===== config.mk =====
export PLATFORM = asap7
export DESIGN_NAME = probe_buffer_arbiter
export DESIGN_NICKNAME = d
export VERILOG_FILES = /design/src/rtl/probe_buffer_arbiter_pkg.sv /design/src/rtl/probe_buffer_arbiter_rr_picker.sv /design/src/rtl/probe_buffer_arbiter.sv
export SDC_FILE = /design/constraint.sdc
export NUM_CORES = 1
export LEC_CHECK = 0
export BUFFER_PORTS_ARGS = -buffer_cell BUFx4_ASAP7_75t_R
export CAP_MARGIN = 10
export CORE_AREA = 2.5 2.5 24.7 24.9
export CORNER = TC
export CTS_BUF_LIST = BUFx2_ASAP7_75t_R BUFx4_ASAP7_75t_R BUFx8_ASAP7_75t_R
export DETAILED_ROUTE_END_ITERATION = 12
export DIE_AREA = 0 0 27.2 27.4
export PLACE_DENSITY = 0.53
export SLEW_MARGIN = 5
export SYNTH_ARGS = -nofsm -noshare
export SYNTH_HDL_FRONTEND = slang
export SYNTH_SLANG_ARGS = --single-unit

===== constraint.sdc =====
# times in ps, capacitances in fF
create_clock -name clock -period 305 [get_ports clock]
set_input_delay 61 -clock clock [delete_from_list [all_inputs] [get_ports clock]]
set_output_delay 61 -clock clock [all_outputs]
set_load 3 [all_outputs]

===== src/rtl/probe_buffer_arbiter_pkg.sv =====
// Shared types and header layout for the probe buffer arbiter.
// The header word carries a tag, the source id and the running data-word count.
package probe_buffer_arbiter_pkg;

  typedef enum logic [1:0] {
    ST_IDLE = 2'd0,
    ST_HDR  = 2'd1,
    ST_DATA = 2'd2
  } state_t;

  localparam logic [15:0] HDR_MAGIC_DEFAULT = 16'hB0F0;

  localparam int HDR_MAGIC_LSB = 48;
  localparam int HDR_SRC_LSB   = 40;
  localparam int HDR_RSVD_LSB  = 32;
  localparam int HDR_COUNT_LSB = 0;

  function automatic logic [63:0] make_header(input logic [15:0] magic,
                                              input logic [7:0]  src,
                                              input logic [31:0] count);
    logic [63:0] h;
    h = '0;
    h[HDR_MAGIC_LSB +: 16] = magic;
    h[HDR_SRC_LSB   +: 8]  = src;
    h[HDR_RSVD_LSB  +: 8]  = 8'h00;
    h[HDR_COUNT_LSB +: 32] = count;
    return h;
  endfunction

endpackage


===== src/rtl/probe_buffer_arbiter_rr_picker.sv =====
// Combinational round-robin picker: first valid index strictly after ptr,
// wrapping modulo NUM_REQ.
module rr_picker #(
  parameter int NUM_REQ = 4,
  parameter int IDXW    = $clog2(NUM_REQ)
) (
  input  logic [NUM_REQ-1:0] valid,
  input  logic [IDXW-1:0]    ptr,
  output logic               any,
  output logic [IDXW-1:0]    index
);

  logic [IDXW-1:0] cand_idx [NUM_REQ];

  // cand_idx[gi] is the requester examined at priority position gi
  generate
    for (genvar gi = 0; gi < NUM_REQ; gi++) begin : g_cand
      logic [IDXW:0] sum;
      assign sum = {1'b0, ptr} + (IDXW+1)'(gi + 1);
      assign cand_idx[gi] = (sum >= (IDXW+1)'(NUM_REQ)) ?
                            IDXW'(sum - (IDXW+1)'(NUM_REQ)) : sum[IDXW-1:0];
    end
  endgenerate

  always_comb begin
    any   = 1'b0;
    index = '0;
    for (int k = NUM_REQ - 1; k >= 0; k--) begin
      if (valid[cand_idx[k]]) begin
        any   = 1'b1;
        index = cand_idx[k];
      end
    end
  end

endmodule


===== src/rtl/probe_buffer_arbiter.sv =====
// Round-robin arbiter funnelling probe words from NUM_REQ requesters into one
// probe-buffer write port, prefixing a header whenever the source changes.
module probe_buffer_arbiter
  import probe_buffer_arbiter_pkg::*;
#(
  parameter int          NUM_REQ   = 4,
  parameter int          MAX_BURST = 8,
  parameter logic [15:0] HDR_MAGIC = HDR_MAGIC_DEFAULT
) (
  input  logic                   clock,
  input  logic                   reset,
  input  logic                   enable,
  input  logic [NUM_REQ-1:0]     req_valid,
  input  logic [NUM_REQ*64-1:0]  req_data,
  output logic [NUM_REQ-1:0]     req_ready,
  output logic                   pb_wen,
  output logic [63:0]            pb_write,
  output logic [31:0]            word_count
);

  localparam int         IDXW       = $clog2(NUM_REQ);
  localparam logic [7:0] BURST_LAST = 8'(MAX_BURST - 1);

  state_t          state_reg, state_next;
  logic [IDXW-1:0] grant_reg, grant_next;
  logic [IDXW-1:0] rr_ptr_reg, rr_ptr_next;
  logic [IDXW-1:0] last_src_reg, last_src_next;
  logic            last_valid_reg, last_valid_next;
  logic [7:0]      burst_cnt_reg, burst_cnt_next;
  logic [31:0]     word_count_reg, word_count_next;
  logic            pb_wen_reg, pb_wen_next;
  logic [63:0]     pb_write_reg, pb_write_next;

  logic [NUM_REQ-1:0] ready_int;
  logic               end_burst;
  logic               pick_any;
  logic [IDXW-1:0]    pick_idx;
  logic [63:0]        req_word [NUM_REQ];

  generate
    for (genvar gi = 0; gi < NUM_REQ; gi++) begin : g_word
      assign req_word[gi] = req_data[64*gi +: 64];
    end
  endgenerate

  rr_picker #(
    .NUM_REQ (NUM_REQ),
    .IDXW    (IDXW)
  ) u_picker (
    .valid (req_valid),
    .ptr   (rr_ptr_reg),
    .any   (pick_any),
    .index (pick_idx)
  );

  always_ff @(posedge clock) begin
    if (!reset) begin
      state_reg      <= ST_IDLE;
      grant_reg      <= '0;
      rr_ptr_reg     <= IDXW'(NUM_REQ - 1);
      last_src_reg   <= '0;
      last_valid_reg <= 1'b0;
      burst_cnt_reg  <= '0;
      word_count_reg <= '0;
      pb_wen_reg     <= 1'b0;
      pb_write_reg   <= '0;
    end else begin
      state_reg      <= state_next;
      grant_reg      <= grant_next;
      rr_ptr_reg     <= rr_ptr_next;
      last_src_reg   <= last_src_next;
      last_valid_reg <= last_valid_next;
      burst_cnt_reg  <= burst_cnt_next;
      word_count_reg <= word_count_next;
      pb_wen_reg     <= pb_wen_next;
      pb_write_reg   <= pb_write_next;
    end
  end

  always_comb begin
    state_next      = state_reg;
    grant_next      = grant_reg;
    rr_ptr_next     = rr_ptr_reg;
    last_src_next   = last_src_reg;
    last_valid_next = last_valid_reg;
    burst_cnt_next  = burst_cnt_reg;
    word_count_next = word_count_reg;
    pb_wen_next     = 1'b0;
    pb_write_next   = pb_write_reg;
    ready_int       = '0;
    end_burst       = 1'b0;

    case (state_reg)
      ST_IDLE: begin
        if (enable && pick_any) begin
          grant_next = pick_idx;
          // Continuing the same source needs no new header
          state_next = (!last_valid_reg || pick_idx != last_src_reg) ? ST_HDR : ST_DATA;
        end
      end
      ST_HDR: begin
        pb_wen_next   = 1'b1;
        pb_write_next = make_header(HDR_MAGIC, 8'(grant_reg), word_count_reg);
        state_next    = ST_DATA;
      end
      ST_DATA: begin
        ready_int[grant_reg] = enable;
        if (enable && req_valid[grant_reg]) begin
          pb_wen_next     = 1'b1;
          pb_write_next   = req_word[grant_reg];
          word_count_next = word_count_reg + 32'd1;
          if (burst_cnt_reg == BURST_LAST) begin
            end_burst = 1'b1;
          end else begin
            burst_cnt_next = burst_cnt_reg + 8'd1;
          end
        end else begin
          end_burst = 1'b1;
        end
        if (end_burst) begin
          state_next      = ST_IDLE;
          rr_ptr_next     = grant_reg;
          last_src_next   = grant_reg;
          last_valid_next = 1'b1;
          burst_cnt_next  = '0;
        end
      end
      default: begin
        state_next = ST_IDLE;
      end
    endcase
  end

  // Nothing may be consumed while reset is held, whatever the state register says
  assign req_ready  = reset ? ready_int : '0;
  assign pb_wen     = pb_wen_reg;
  assign pb_write   = pb_write_reg;
  assign word_count = word_count_reg;

endmodule


==> impl_metrics.py, run 1 <==
metrics = {
    "sta": {
        "hold_violations": 0,
        "drv_slew": 0,
        "postLayoutSetupSlackWorst_ps": -7.00,
        "tightestPinTransition_ps": 171,
        "final.setup.tns_ps": -88.2,
        "finalCritPeriodShare_pct": 102,
        "fin_skew_ps": 4.27,
        "rsz0062_at_grt": "yes",
        "fmax_mhz": 3210,
        "min_period_ps": 312,
        "slew_headroom_pct": 46.7,
        "setup_violations": 31,
    },
    "pwr": {
        "powerDensity_nw_per_um2": 7840,
        "switchingPower_uw": 406,
        "total_power_uw": 1390,
        "p_clk_share_pct": 31.7,
        "power_frac_seq_pct": 35.1,
        "p_comb_share_pct": 33.3,
        "intPower_uw": 981,
        "p_sw_share_pct": 29.2,
        "leakagePower_uw": 0.192,
        "peakVddDrop_uv": 2790,
    },
    "floorplan": {
        "die_h_um": 27.4,
        "ios": 364,
        "initial_core_util_pct": 24.8,
        "die_x_um": 27.2,
        "rows": 82,
        "die_area_um2": 745,
        "coreArea_um2": 490,
    },
    "synth": {
        "synth_nets": 1358,
        "synth_area_per_cell_um2": 0.111,
        "syn-cell-area_um2": 122,
        "yosysUniqueCellTypes": 35,
        "ys.flop_type": "DFFHQNx1",
        "synth_seq_cells": 114,
        "synthArstFlopShare_pct": 0,
        "synth_warnings": 1,
        "ys_seq_area_share_pct": 27.3,
        "synth_cells": 1095,
    },
    "layout": {
        "largest_reg_flops": 64,
        "drive_gt1_share_pct": 55.7,
        "nNetsFinal": 1763,
        "layout.cells.non_filler": 1677,
        "area_delta_synth_final_pct": 45.5,
        "num_antenna_cells": 0,
    },
    "global_routing": {
        "m2_usage_pct": 15.8,
        "grt_max_degree": 42,
        "use_m4_pct": 5.62,
        "grt_pass1_vias": 10900,
        "overflow": 0,
        "grt_busiest_layer": "M2",
        "grt_first_pass_wirelength_mm": 6.87,
        "grt_use_total_pct": 7.58,
        "gr-usage-m3_pct": 12.9,
    },
    "worst_setup_path": {
        "ff2ff_path_depth": 8,
        "cp-start-kind": "flop",
        "critical_path_class": "reg -> reg",
        "crit_fanout": 7,
        "crit_buf_inv": 4,
        "required_ps": 363,
        "critPathSlowestCell": "DFFHQNx3",
        "end_kind": "flop",
        "cp_top_family": "simple AND/OR/NAND/NOR gates",
        "crit_cells": 8,
        "max_stage_delay_ps": 76,
        "worst_path_most_repeated_cell": "BUFx6f",
        "cp_data_arrival_time_ps": 370,
        "worstPathCellList": "BUFx6f, INVx5, BUFx6f, AOI211x1, OR3x1, BUFx10, OR4x1, OA211x2",
    },
    "clocking": {
        "cts_root_buffer": "BUFx8",
        "clk_latency_ps": 65,
        "cts.clk_slew.worst_paths_ps": 15,
        "cts_buffers": 17,
        "clock_sinks": 114,
        "hold_buffers": 0,
        "h-tree-depth": 4,
        "cts_tree": "built",
        "cts_max_path_buffers": 2,
    },
    "routing": {
        "drtIter0Drc": 198,
        "drtAntennaViolNets": 0,
        "drc": 0,
        "viasPerCell": 7.04,
        "drt_wl_total_mm": 4.95,
        "dr.pass1.iters": 4,
        "wl_per_cell_um": 2.95,
        "dr_total_vias": 11800,
    },
    "place": {
        "io_buffers": 363,
        "dp_cells": 1607,
        "dp_hpwl_mm": 3.75,
        "gp_congestion": 0.551,
    },
    "outcome": {
        "status": "finished, violations left",
        "violations": "setup timing",
    },
    "hold_path": {
        "whs_path_depth": 2,
        "min-delay-path-class": "in -> reg",
    },
    "job": {
        "drv_cap": 0,
    },
}
-- layout make-up --
cell class	instances	area [um^2]
clock buffers	20	3.50
clock inverters	12	0.991
fillers	2455	313
inverters	207	9.19
multi-input cells	683	73.1
flip-flops and latches	114	33.3
well taps	164	4.78
repair buffers	477	52.0
-- repair_timing --
action / in CTS / in global routing
pin swaps: 2 / 15
setup endpoints to repair: 4 / 78
resized for setup: 62 / 36
cloned: 7 / 8
setup buffers: 10 / 13
-- stage by stage --
stage	hold slack [ps]	util [%]	cell area, um^2	setup slack (ps)
2_1_floorplan	56.4	-	122	12.5
5_1_grt	42.1	36.1	177	-13.5
3_3_place_gp	58.0	33.5	164	0.951
3_5_place_dp	57.7	33.5	164	-0.0641
6_report	45.1	36.1	177	-7.00
4_1_cts	37.5	35.3	173	-2.39
-- power by group through the flow --
stage | logic (uW) | clock network (uW) | registers, uW
detailed placement | 413 | 0 | 502
CTS | 444 | 448 | 487
floorplan | 252 | 0 | 499
global route | 484 | 464 | 487
global placement | 411 | 0 | 502
finish | 461 | 439 | 486
-- synth_stat cells (3+ instances only) --
cell / instances / area (um^2)
OR2x2: 28 / 2.45
AO221x1: 3 / 0.437
BUFx3: 8 / 0.700
OA211x2: 161 / 18.8
AO21x1: 65 / 5.69
NOR3x1: 4 / 0.642
OAI21x1: 8 / 0.933
OA21x2: 26 / 2.65
AND4x1: 7 / 0.714
XNOR2x2: 5 / 0.802
OA31x2: 3 / 0.656
AND3x1: 17 / 1.49
AOI211x1: 44 / 7.70
DFFHQNx1: 114 / 33.2
OR5x1: 7 / 0.816
INVx1: 207 / 9.05
OR3x1: 61 / 5.34
BUFx2: 82 / 5.98
OR4x1: 18 / 1.84
NAND2x1: 94 / 8.22
AOI21x1: 4 / 0.467
AND5x1: 16 / 1.87
AND2x2: 89 / 7.79
NOR2x1: 10 / 0.875
-- routing by layer --
| metal | share of wire (%) | wire length [um] |
|---|---|---|
| M2 | 36 | 1810 |
| M3 | 41 | 2050 |
| M4 | 16 | 777 |
| M5 | 6.5 | 321 |
| M6 | 0 | 0 |
| M7 | 0 | 0 |
-- cell usage in the layout, fill, tap and decap left out, types with 7 or more instances in the layout --
master and instances:
AND5x1 15, OAI21x1 8, OR2x2 28, AND3x1 15
OR5x1 7, OR4x1 18, BUFx12f 15, INVx1 203
BUFx6f 27, BUFx4 365, BUFx8 21, AND4x1 7
AOI211x1 44, AND2x2 84, BUFx3 63, AO21x1 65
DFFHQNx1 112, OA211x2 161, NOR2x1 10, OA21x2 26
NAND2x1 92, OR3x1 61
-- worst paths after layout --
kind / start / to / slack [ps]
worst max-delay path: grant_reg[0] / word_count[28] / -7
worst min-delay path: reset / rr_ptr_reg[1] / 45
worst max register to register: grant_reg[0] / word_count[28] / -7
worst min register to register: pb_write[19] / pb_write[19] / 58
-- cell families (layout without fill, tap and decap cells) --
logic type	after synthesis	count (layout)	synth area share (%)
compound gates	322	322	31.9
buf+inv	298	716	13.2
simple gates	354	354	26.7
flops	114	114	27.3
xor+xnor	7	7	0.924
Note: power is estimated with default switching activity, not from simulation.
==> inputs of run 2 (changes only) <==
--- a/config.mk
+++ b/config.mk
@@ -13,6 +13,7 @@
 export DETAILED_ROUTE_END_ITERATION = 12
 export DIE_AREA = 0 0 27.2 27.4
 export PLACE_DENSITY = 0.53
+export REMOVE_ABC_BUFFERS = 1
 export SLEW_MARGIN = 5
 export SYNTH_ARGS = -nofsm -noshare
 export SYNTH_HDL_FRONTEND = slang
==> run 2 against run 1 <==
  * Via count shrank 3.2%
  * Final cell count shrank 0.95%
  * Critical path depth is the same
  * Non-clock buffer count shrank 16
  * Clock skew grew 0.56 ps
  * Fmax shrank 0.74%
  * Largest cell class unchanged
  * Worst setup slack lost 2.3 ps
  * The flow still finishes with violations (setup timing)
==> impl_metrics.py, run 2 (synthesis results as in run 1) <==
metrics = {
    "sta": {
        "fin_skew_ps": 4.83,
        "finalCritPeriodShare_pct": 103,
        "setup_violations": 45,
        "postLayoutSetupSlackWorst_ps": -9.32,
        "fmax_mhz": 3180,
        "tightestPinTransition_ps": 109,
        "rsz0062_at_grt": "yes",
        "min_period_ps": 314,
        "final.setup.tns_ps": -141,
        "slew_headroom_pct": 65.8,
        "hold_violations": 0,
        "drv_slew": 0,
    },
    "clocking": {
        "cts_root_buffer": "BUFx8",
        "cts_tree": "built",
        "clock_sinks": 114,
        "cts_buffers": 17,
        "cts.clk_slew.worst_paths_ps": 18,
        "cts_max_path_buffers": 2,
        "hold_buffers": 0,
        "h-tree-depth": 4,
        "clk_latency_ps": 65,
    },
    "floorplan": {
        "rows": 82,
        "die_x_um": 27.2,
        "initial_core_util_pct": 24.8,
        "ios": 364,
        "die_area_um2": 745,
        "coreArea_um2": 490,
        "die_h_um": 27.4,
    },
    "place": {
        "gp_congestion": 0.557,
        "dpl_cell_area_um2": 165,
        "io_buffers": 363,
        "dp_hpwl_mm": 3.65,
    },
    "job": {
        "drv_cap": 0,
    },
    "routing": {
        "dr_total_vias": 11400,
        "wl_m3_mm": 1.94,
        "wl_m2_mm": 1.64,
        "wl_per_cell_um": 2.79,
        "drtAntennaViolNets": 0,
        "drc": 0,
        "wl_m4_um": 674,
        "drt_wl_total_mm": 4.63,
        "viasPerCell": 6.88,
        "drtIter0Drc": 158,
        "dr.pass1.iters": 4,
    },
    "worst_setup_path": {
        "max_stage_delay_ps": 80,
        "r2r-start": "grant_reg[0]",
        "critical_path_class": "reg -> reg",
        "cp_data_arrival_time_ps": 373,
        "worstPathCellList": "BUFx6f, BUFx10, BUFx12f, AND2x2, AO21x1, OR2x2, OA211x2, OA21x2",
        "crit_fanout": 30,
        "rr_endpoint": "pb_write[48]",
        "r2r_setup_slack_ps": -9,
        "ff2ff_path_depth": 8,
        "critPathSlowestCell": "DFFHQNx3",
        "cp-start-kind": "flop",
        "end_kind": "flop",
        "required_ps": 363,
    },
    "layout": {
        "final_common_cell": "BUFx4",
        "finalInstanceArea_um2": 174,
        "num_antenna_cells": 0,
        "finalCoreUtilization_pct": 35.4,
        "fillers": 2506,
        "drive_gt1_share_pct": 55.0,
        "nNetsFinal": 1747,
        "area_delta_synth_final_pct": 42.8,
        "largest_reg_flops": 64,
        "mostFrequentLayoutCells": "361 x BUFx4, 203 x INVx1, 161 x OA211x2, 112 x DFFHQNx1, 94 x NAND2x1",
    },
    "hold_path": {
        "hold_end": "word_count[13]",
        "min-delay-path-class": "in -> reg",
        "whs_path_depth": 2,
        "hp-start": "reset",
    },
    "pwr": {
        "peakVddDrop_uv": 2740,
        "leakagePower_uw": 0.185,
        "powerDensity_nw_per_um2": 7860,
    },
    "outcome": {
        "status": "finished, violations left",
        "violations": "setup timing",
    },
    "global_routing": {
        "grt_pass1_vias": 10700,
        "overflow": 0,
        "grt_first_pass_wirelength_mm": 6.49,
        "grt_use_total_pct": 7.12,
        "grt_max_degree": 51,
    },
}
## run 2: final cells by class
class | instances | area, um^2 | share of cell area (%)
Clock buffer | 18 | 3.15 | 1.81
Clock inverter | 14 | 1.50 | 0.865
Inverter | 207 | 9.17 | 5.28
Multi-Input combinational cell | 683 | 72.6 | 41.8
Sequential cell | 114 | 33.3 | 19.2
Tap cell | 164 | 4.78 | 2.75
Timing Repair Buffer | 461 | 49.1 | 28.3
## run 2: critical path: cells and delay by family, from the launching register on
| family | cells | cell delay (ps) |
|---|---|---|
| buffers and inverters | 3 | 83 |
| DFF | 1 | 80 |
| and+or+nand+nor | 2 | 51 |
| AOI/OAI and AO/OA | 3 | 79 |
## run 2: metrics by stage
step / hold WS [ps] / total power (uW) / cells / setup WS (ps)
3_5_place_dp: 57.7 / 920 / 1608 / 7.07
3_3_place_gp: 58.1 / 919 / 1608 / 8.86
6_report: 46.2 / 1360 / 1661 / -9.32
2_1_floorplan: 55.3 / 759 / 1004 / -1143
4_1_cts: 40.7 / 1360 / 1646 / -1.26
5_1_grt: 42.7 / 1410 / 1661 / -13.6
## run 2: how the worst max path moves through the flow
stage / start / endpoint / slack [ps] / cells past startpoint
4_1_cts: grant_reg[0] / req_ready[3] / -1 / 4
2_1_floorplan: grant_reg[0] / pb_write[32] / -1143 / 5
3_5_place_dp: grant_reg[0] / pb_write[61] / 7 / 7
5_1_grt: grant_reg[0] / word_count[12] / -14 / 9
3_3_place_gp: grant_reg[0] / pb_write[61] / 9 / 7
6_report: grant_reg[0] / pb_write[48] / -9 / 8
## run 2: where the power goes
part / switching [uW] / internal [uW] / total (uW)
clock: 214 / 223 / 437
combinational: 184 / 257 / 441
sequential: 12.5 / 473 / 486
## run 2: layer usage
| layer | GRT usage [%] | vias to the layer above | share of wire, % |
|---|---|---|---|
| M7 | 0 | - | 0 |
| M6 | 0 | 0 | 0 |
| M5 | 3.98 | 2 | 8.2 |
| M4 | 5.29 | 201 | 15 |
| M3 | 12.4 | 703 | 42 |
| M2 | 13.7 | 5993 | 35 |
| M1 | - | 4526 | - |
## run 2: repair_timing
action                                  CTS  global route
pin swaps                                 1            14
setup buffers                             7             7
endpoints found under the setup margin    4            81
gates cloned                              1             9
resized for setup                        17            52
==> inputs of run 3 (changes only) <==
--- a/config.mk
+++ b/config.mk
@@ -7,12 +7,12 @@
 export LEC_CHECK = 0
 export BUFFER_PORTS_ARGS = -buffer_cell BUFx4_ASAP7_75t_R
 export CAP_MARGIN = 10
-export CORE_AREA = 2.5 2.5 24.7 24.9
+export CORE_AREA = 2.5 2.5 18.2 18.4
 export CORNER = TC
 export CTS_BUF_LIST = BUFx2_ASAP7_75t_R BUFx4_ASAP7_75t_R BUFx8_ASAP7_75t_R
 export DETAILED_ROUTE_END_ITERATION = 12
-export DIE_AREA = 0 0 27.2 27.4
-export PLACE_DENSITY = 0.53
+export DIE_AREA = 0 0 20.7 20.9
+export PLACE_DENSITY = 0.87
 export REMOVE_ABC_BUFFERS = 1
 export SLEW_MARGIN = 5
 export SYNTH_ARGS = -nofsm -noshare
==> run 3 against run 2 <==
  * Largest power group unchanged
  * Sequential share of layout area increased by 0.27 points
  * Global-route usage increased by 3.7 points
  * The flow still finishes with violations (setup timing)
  * Die area fell by 42%
  * Via count rose by 1.3%
  * Critical path depth decreased by 4
==> impl_metrics.py, run 3 (synthesis results as in run 1) <==
metrics = {
    "sta": {
        "slew_headroom_pct": 52.2,
        "finalCritPeriodShare_pct": 102,
        "setup_violations": 30,
        "rsz0062_at_grt": "yes",
        "postLayoutSetupSlackWorst_ps": -7.43,
        "fmax_mhz": 3200,
        "tightestPinTransition_ps": 153,
        "drv_slew": 0,
        "min_period_ps": 312,
        "fin_skew_ps": 4.12,
        "timing.hold.ws_ps": 32.4,
        "hold_violations": 0,
    },
    "worst_setup_path": {
        "required_ps": 244,
        "critPathSlowestCell": "DFFHQNx3",
        "end_kind": "output port",
        "ff2ff_path_depth": 7,
        "crit_fanout": 8,
        "worst_path_most_repeated_cell": "BUFx6f",
        "max_stage_delay_ps": 73,
        "r2r_setup_slack_ps": -7,
        "worstPathCellList": "BUFx6f, INVx6, AND4x1, BUFx6f",
        "critical_path_class": "reg -> out",
        "cp-start-kind": "flop",
        "cp_data_arrival_time_ps": 251,
        "startpoint": "grant_reg[0]",
        "r2r-start": "grant_reg[0]",
        "crit_path_end": "req_ready[3]",
        "rr_endpoint": "pb_write[61]",
    },
    "routing": {
        "wl_per_cell_um": 2.59,
        "viasPerCell": 7.19,
        "drc": 0,
        "dr_total_vias": 11600,
        "drtIter0Drc": 254,
        "drtAntennaViolNets": 0,
        "dr.pass1.iters": 4,
        "drt_wl_total_mm": 4.17,
    },
    "place": {
        "gp_congestion": 0.593,
        "io_buffers": 363,
        "dp_hpwl_mm": 3.19,
    },
    "pwr": {
        "p_sw_share_pct": 29.1,
        "peakVddDrop_uv": 3360,
        "intPower_uw": 952,
        "power_frac_seq_pct": 36.2,
        "total_power_uw": 1340,
        "leakagePower_uw": 0.184,
        "p_comb_share_pct": 32.5,
        "switchingPower_uw": 391,
        "p_clk_share_pct": 31.2,
        "powerDensity_nw_per_um2": 7850,
    },
    "clocking": {
        "clock_sinks": 114,
        "hold_buffers": 0,
        "cts_root_buffer": "BUFx4",
        "cts_buffers": 17,
        "clk_latency_ps": 77,
        "h-tree-depth": 4,
        "cts_tree": "built",
        "cts_max_path_buffers": 2,
        "cts.clk_slew.worst_paths_ps": 16,
    },
    "layout": {
        "fillers": 1278,
        "area_delta_synth_final_pct": 40.8,
        "num_antenna_cells": 0,
        "mostFrequentLayoutCells": "364 x BUFx4, 203 x INVx1, 161 x OA211x2, 112 x DFFHQNx1, 94 x NAND2x1",
        "largest_reg_flops": 64,
        "nNetsFinal": 1742,
        "final_common_cell": "BUFx4",
        "drive_gt1_share_pct": 54.8,
    },
    "floorplan": {
        "coreArea_um2": 245,
        "initial_core_util_pct": 49.6,
        "die_x_um": 20.7,
        "die_area_um2": 433,
        "ios": 364,
        "rows": 58,
        "die_h_um": 20.9,
    },
    "global_routing": {
        "grt_use_total_pct": 10.8,
        "grt_max_degree": 49,
        "grt_pass1_vias": 10700,
        "overflow": 0,
        "grt_first_pass_wirelength_mm": 5.90,
    },
    "outcome": {
        "violations": "setup timing",
        "status": "finished, violations left",
    },
    "hold_path": {
        "min-delay-path-class": "in -> reg",
    },
    "job": {
        "drv_cap": 0,
    },
}
[run 3: through the flow]
| step | area, um^2 | instances | worst slack, ps | utilization [%] | setup TNS [ps] |
|---|---|---|---|---|---|
| 2_1_floorplan | 115 | 1004 | -1143 | - | -127167 |
| 3_3_place_gp | 162 | 1546 | 4.54 | 66.0 | 0 |
| 3_5_place_dp | 162 | 1546 | 0.401 | 66.0 | 0 |
| 4_1_cts | 169 | 1595 | -6.81 | 68.9 | -49.9 |
| 5_1_grt | 171 | 1608 | -14.3 | 69.8 | -351 |
| 6_report | 171 | 1608 | -7.43 | 69.8 | -100 |
[run 3: power groups by stage]
stage / registers, uW / logic [uW] / clock network (uW)
finish: 486 / 437 / 420
global route: 487 / 455 / 436
CTS: 487 / 422 / 421
detailed placement: 501 / 406 / 0
global placement: 501 / 402 / 0
floorplan: 525 / 234 / 0
[run 3: cell type report]
| type | count | area, um^2 | share of cell area (%) |
|---|---|---|---|
| Clock buffer | 20 | 3.32 | 1.94 |
| Inverter | 207 | 9.19 | 5.37 |
| Timing Repair Buffer | 456 | 48.5 | 28.4 |
| Clock inverter | 12 | 1.01 | 0.588 |
| Multi-Input combinational cell | 683 | 72.5 | 42.3 |
| Sequential cell | 114 | 33.3 | 19.4 |
| Tap cell | 116 | 3.38 | 1.98 |
[run 3: worst min-delay path by stage]
stage	slack, ps	end	startpoint	cells past startpoint
final	32	word_count[13]	reset	2
after global placement	58	pb_write[23]	pb_write[23]	1
after global routing	27	word_count[13]	reset	2
after detailed placement	58	pb_write[23]	pb_write[23]	1
after floorplan	55	rr_ptr_reg[1]	reset	1
after CTS	27	word_count[13]	reset	2
[run 3: repair_timing]
item	in CTS	in global routing
setup buffers	14	6
endpoints found under the setup margin	4	68
gates resized for setup	25	26
cloned	4	9
pin swaps	2	8
[run 3: routing by layer]
metal / routed length, um / track usage, %
M7: 0 / 0
M6: 0 / 0
M5: 372 / 6.32
M2: 1270 / 20.1
M4: 821 / 8.84
M3: 1700 / 18.8
[run 3: critical path: cells and delay by family, from the launching register on]
family                 cells  cell delay (ps)
buffers and inverters      3               62
DFF                        1               73
and+or+nand+nor            1               37
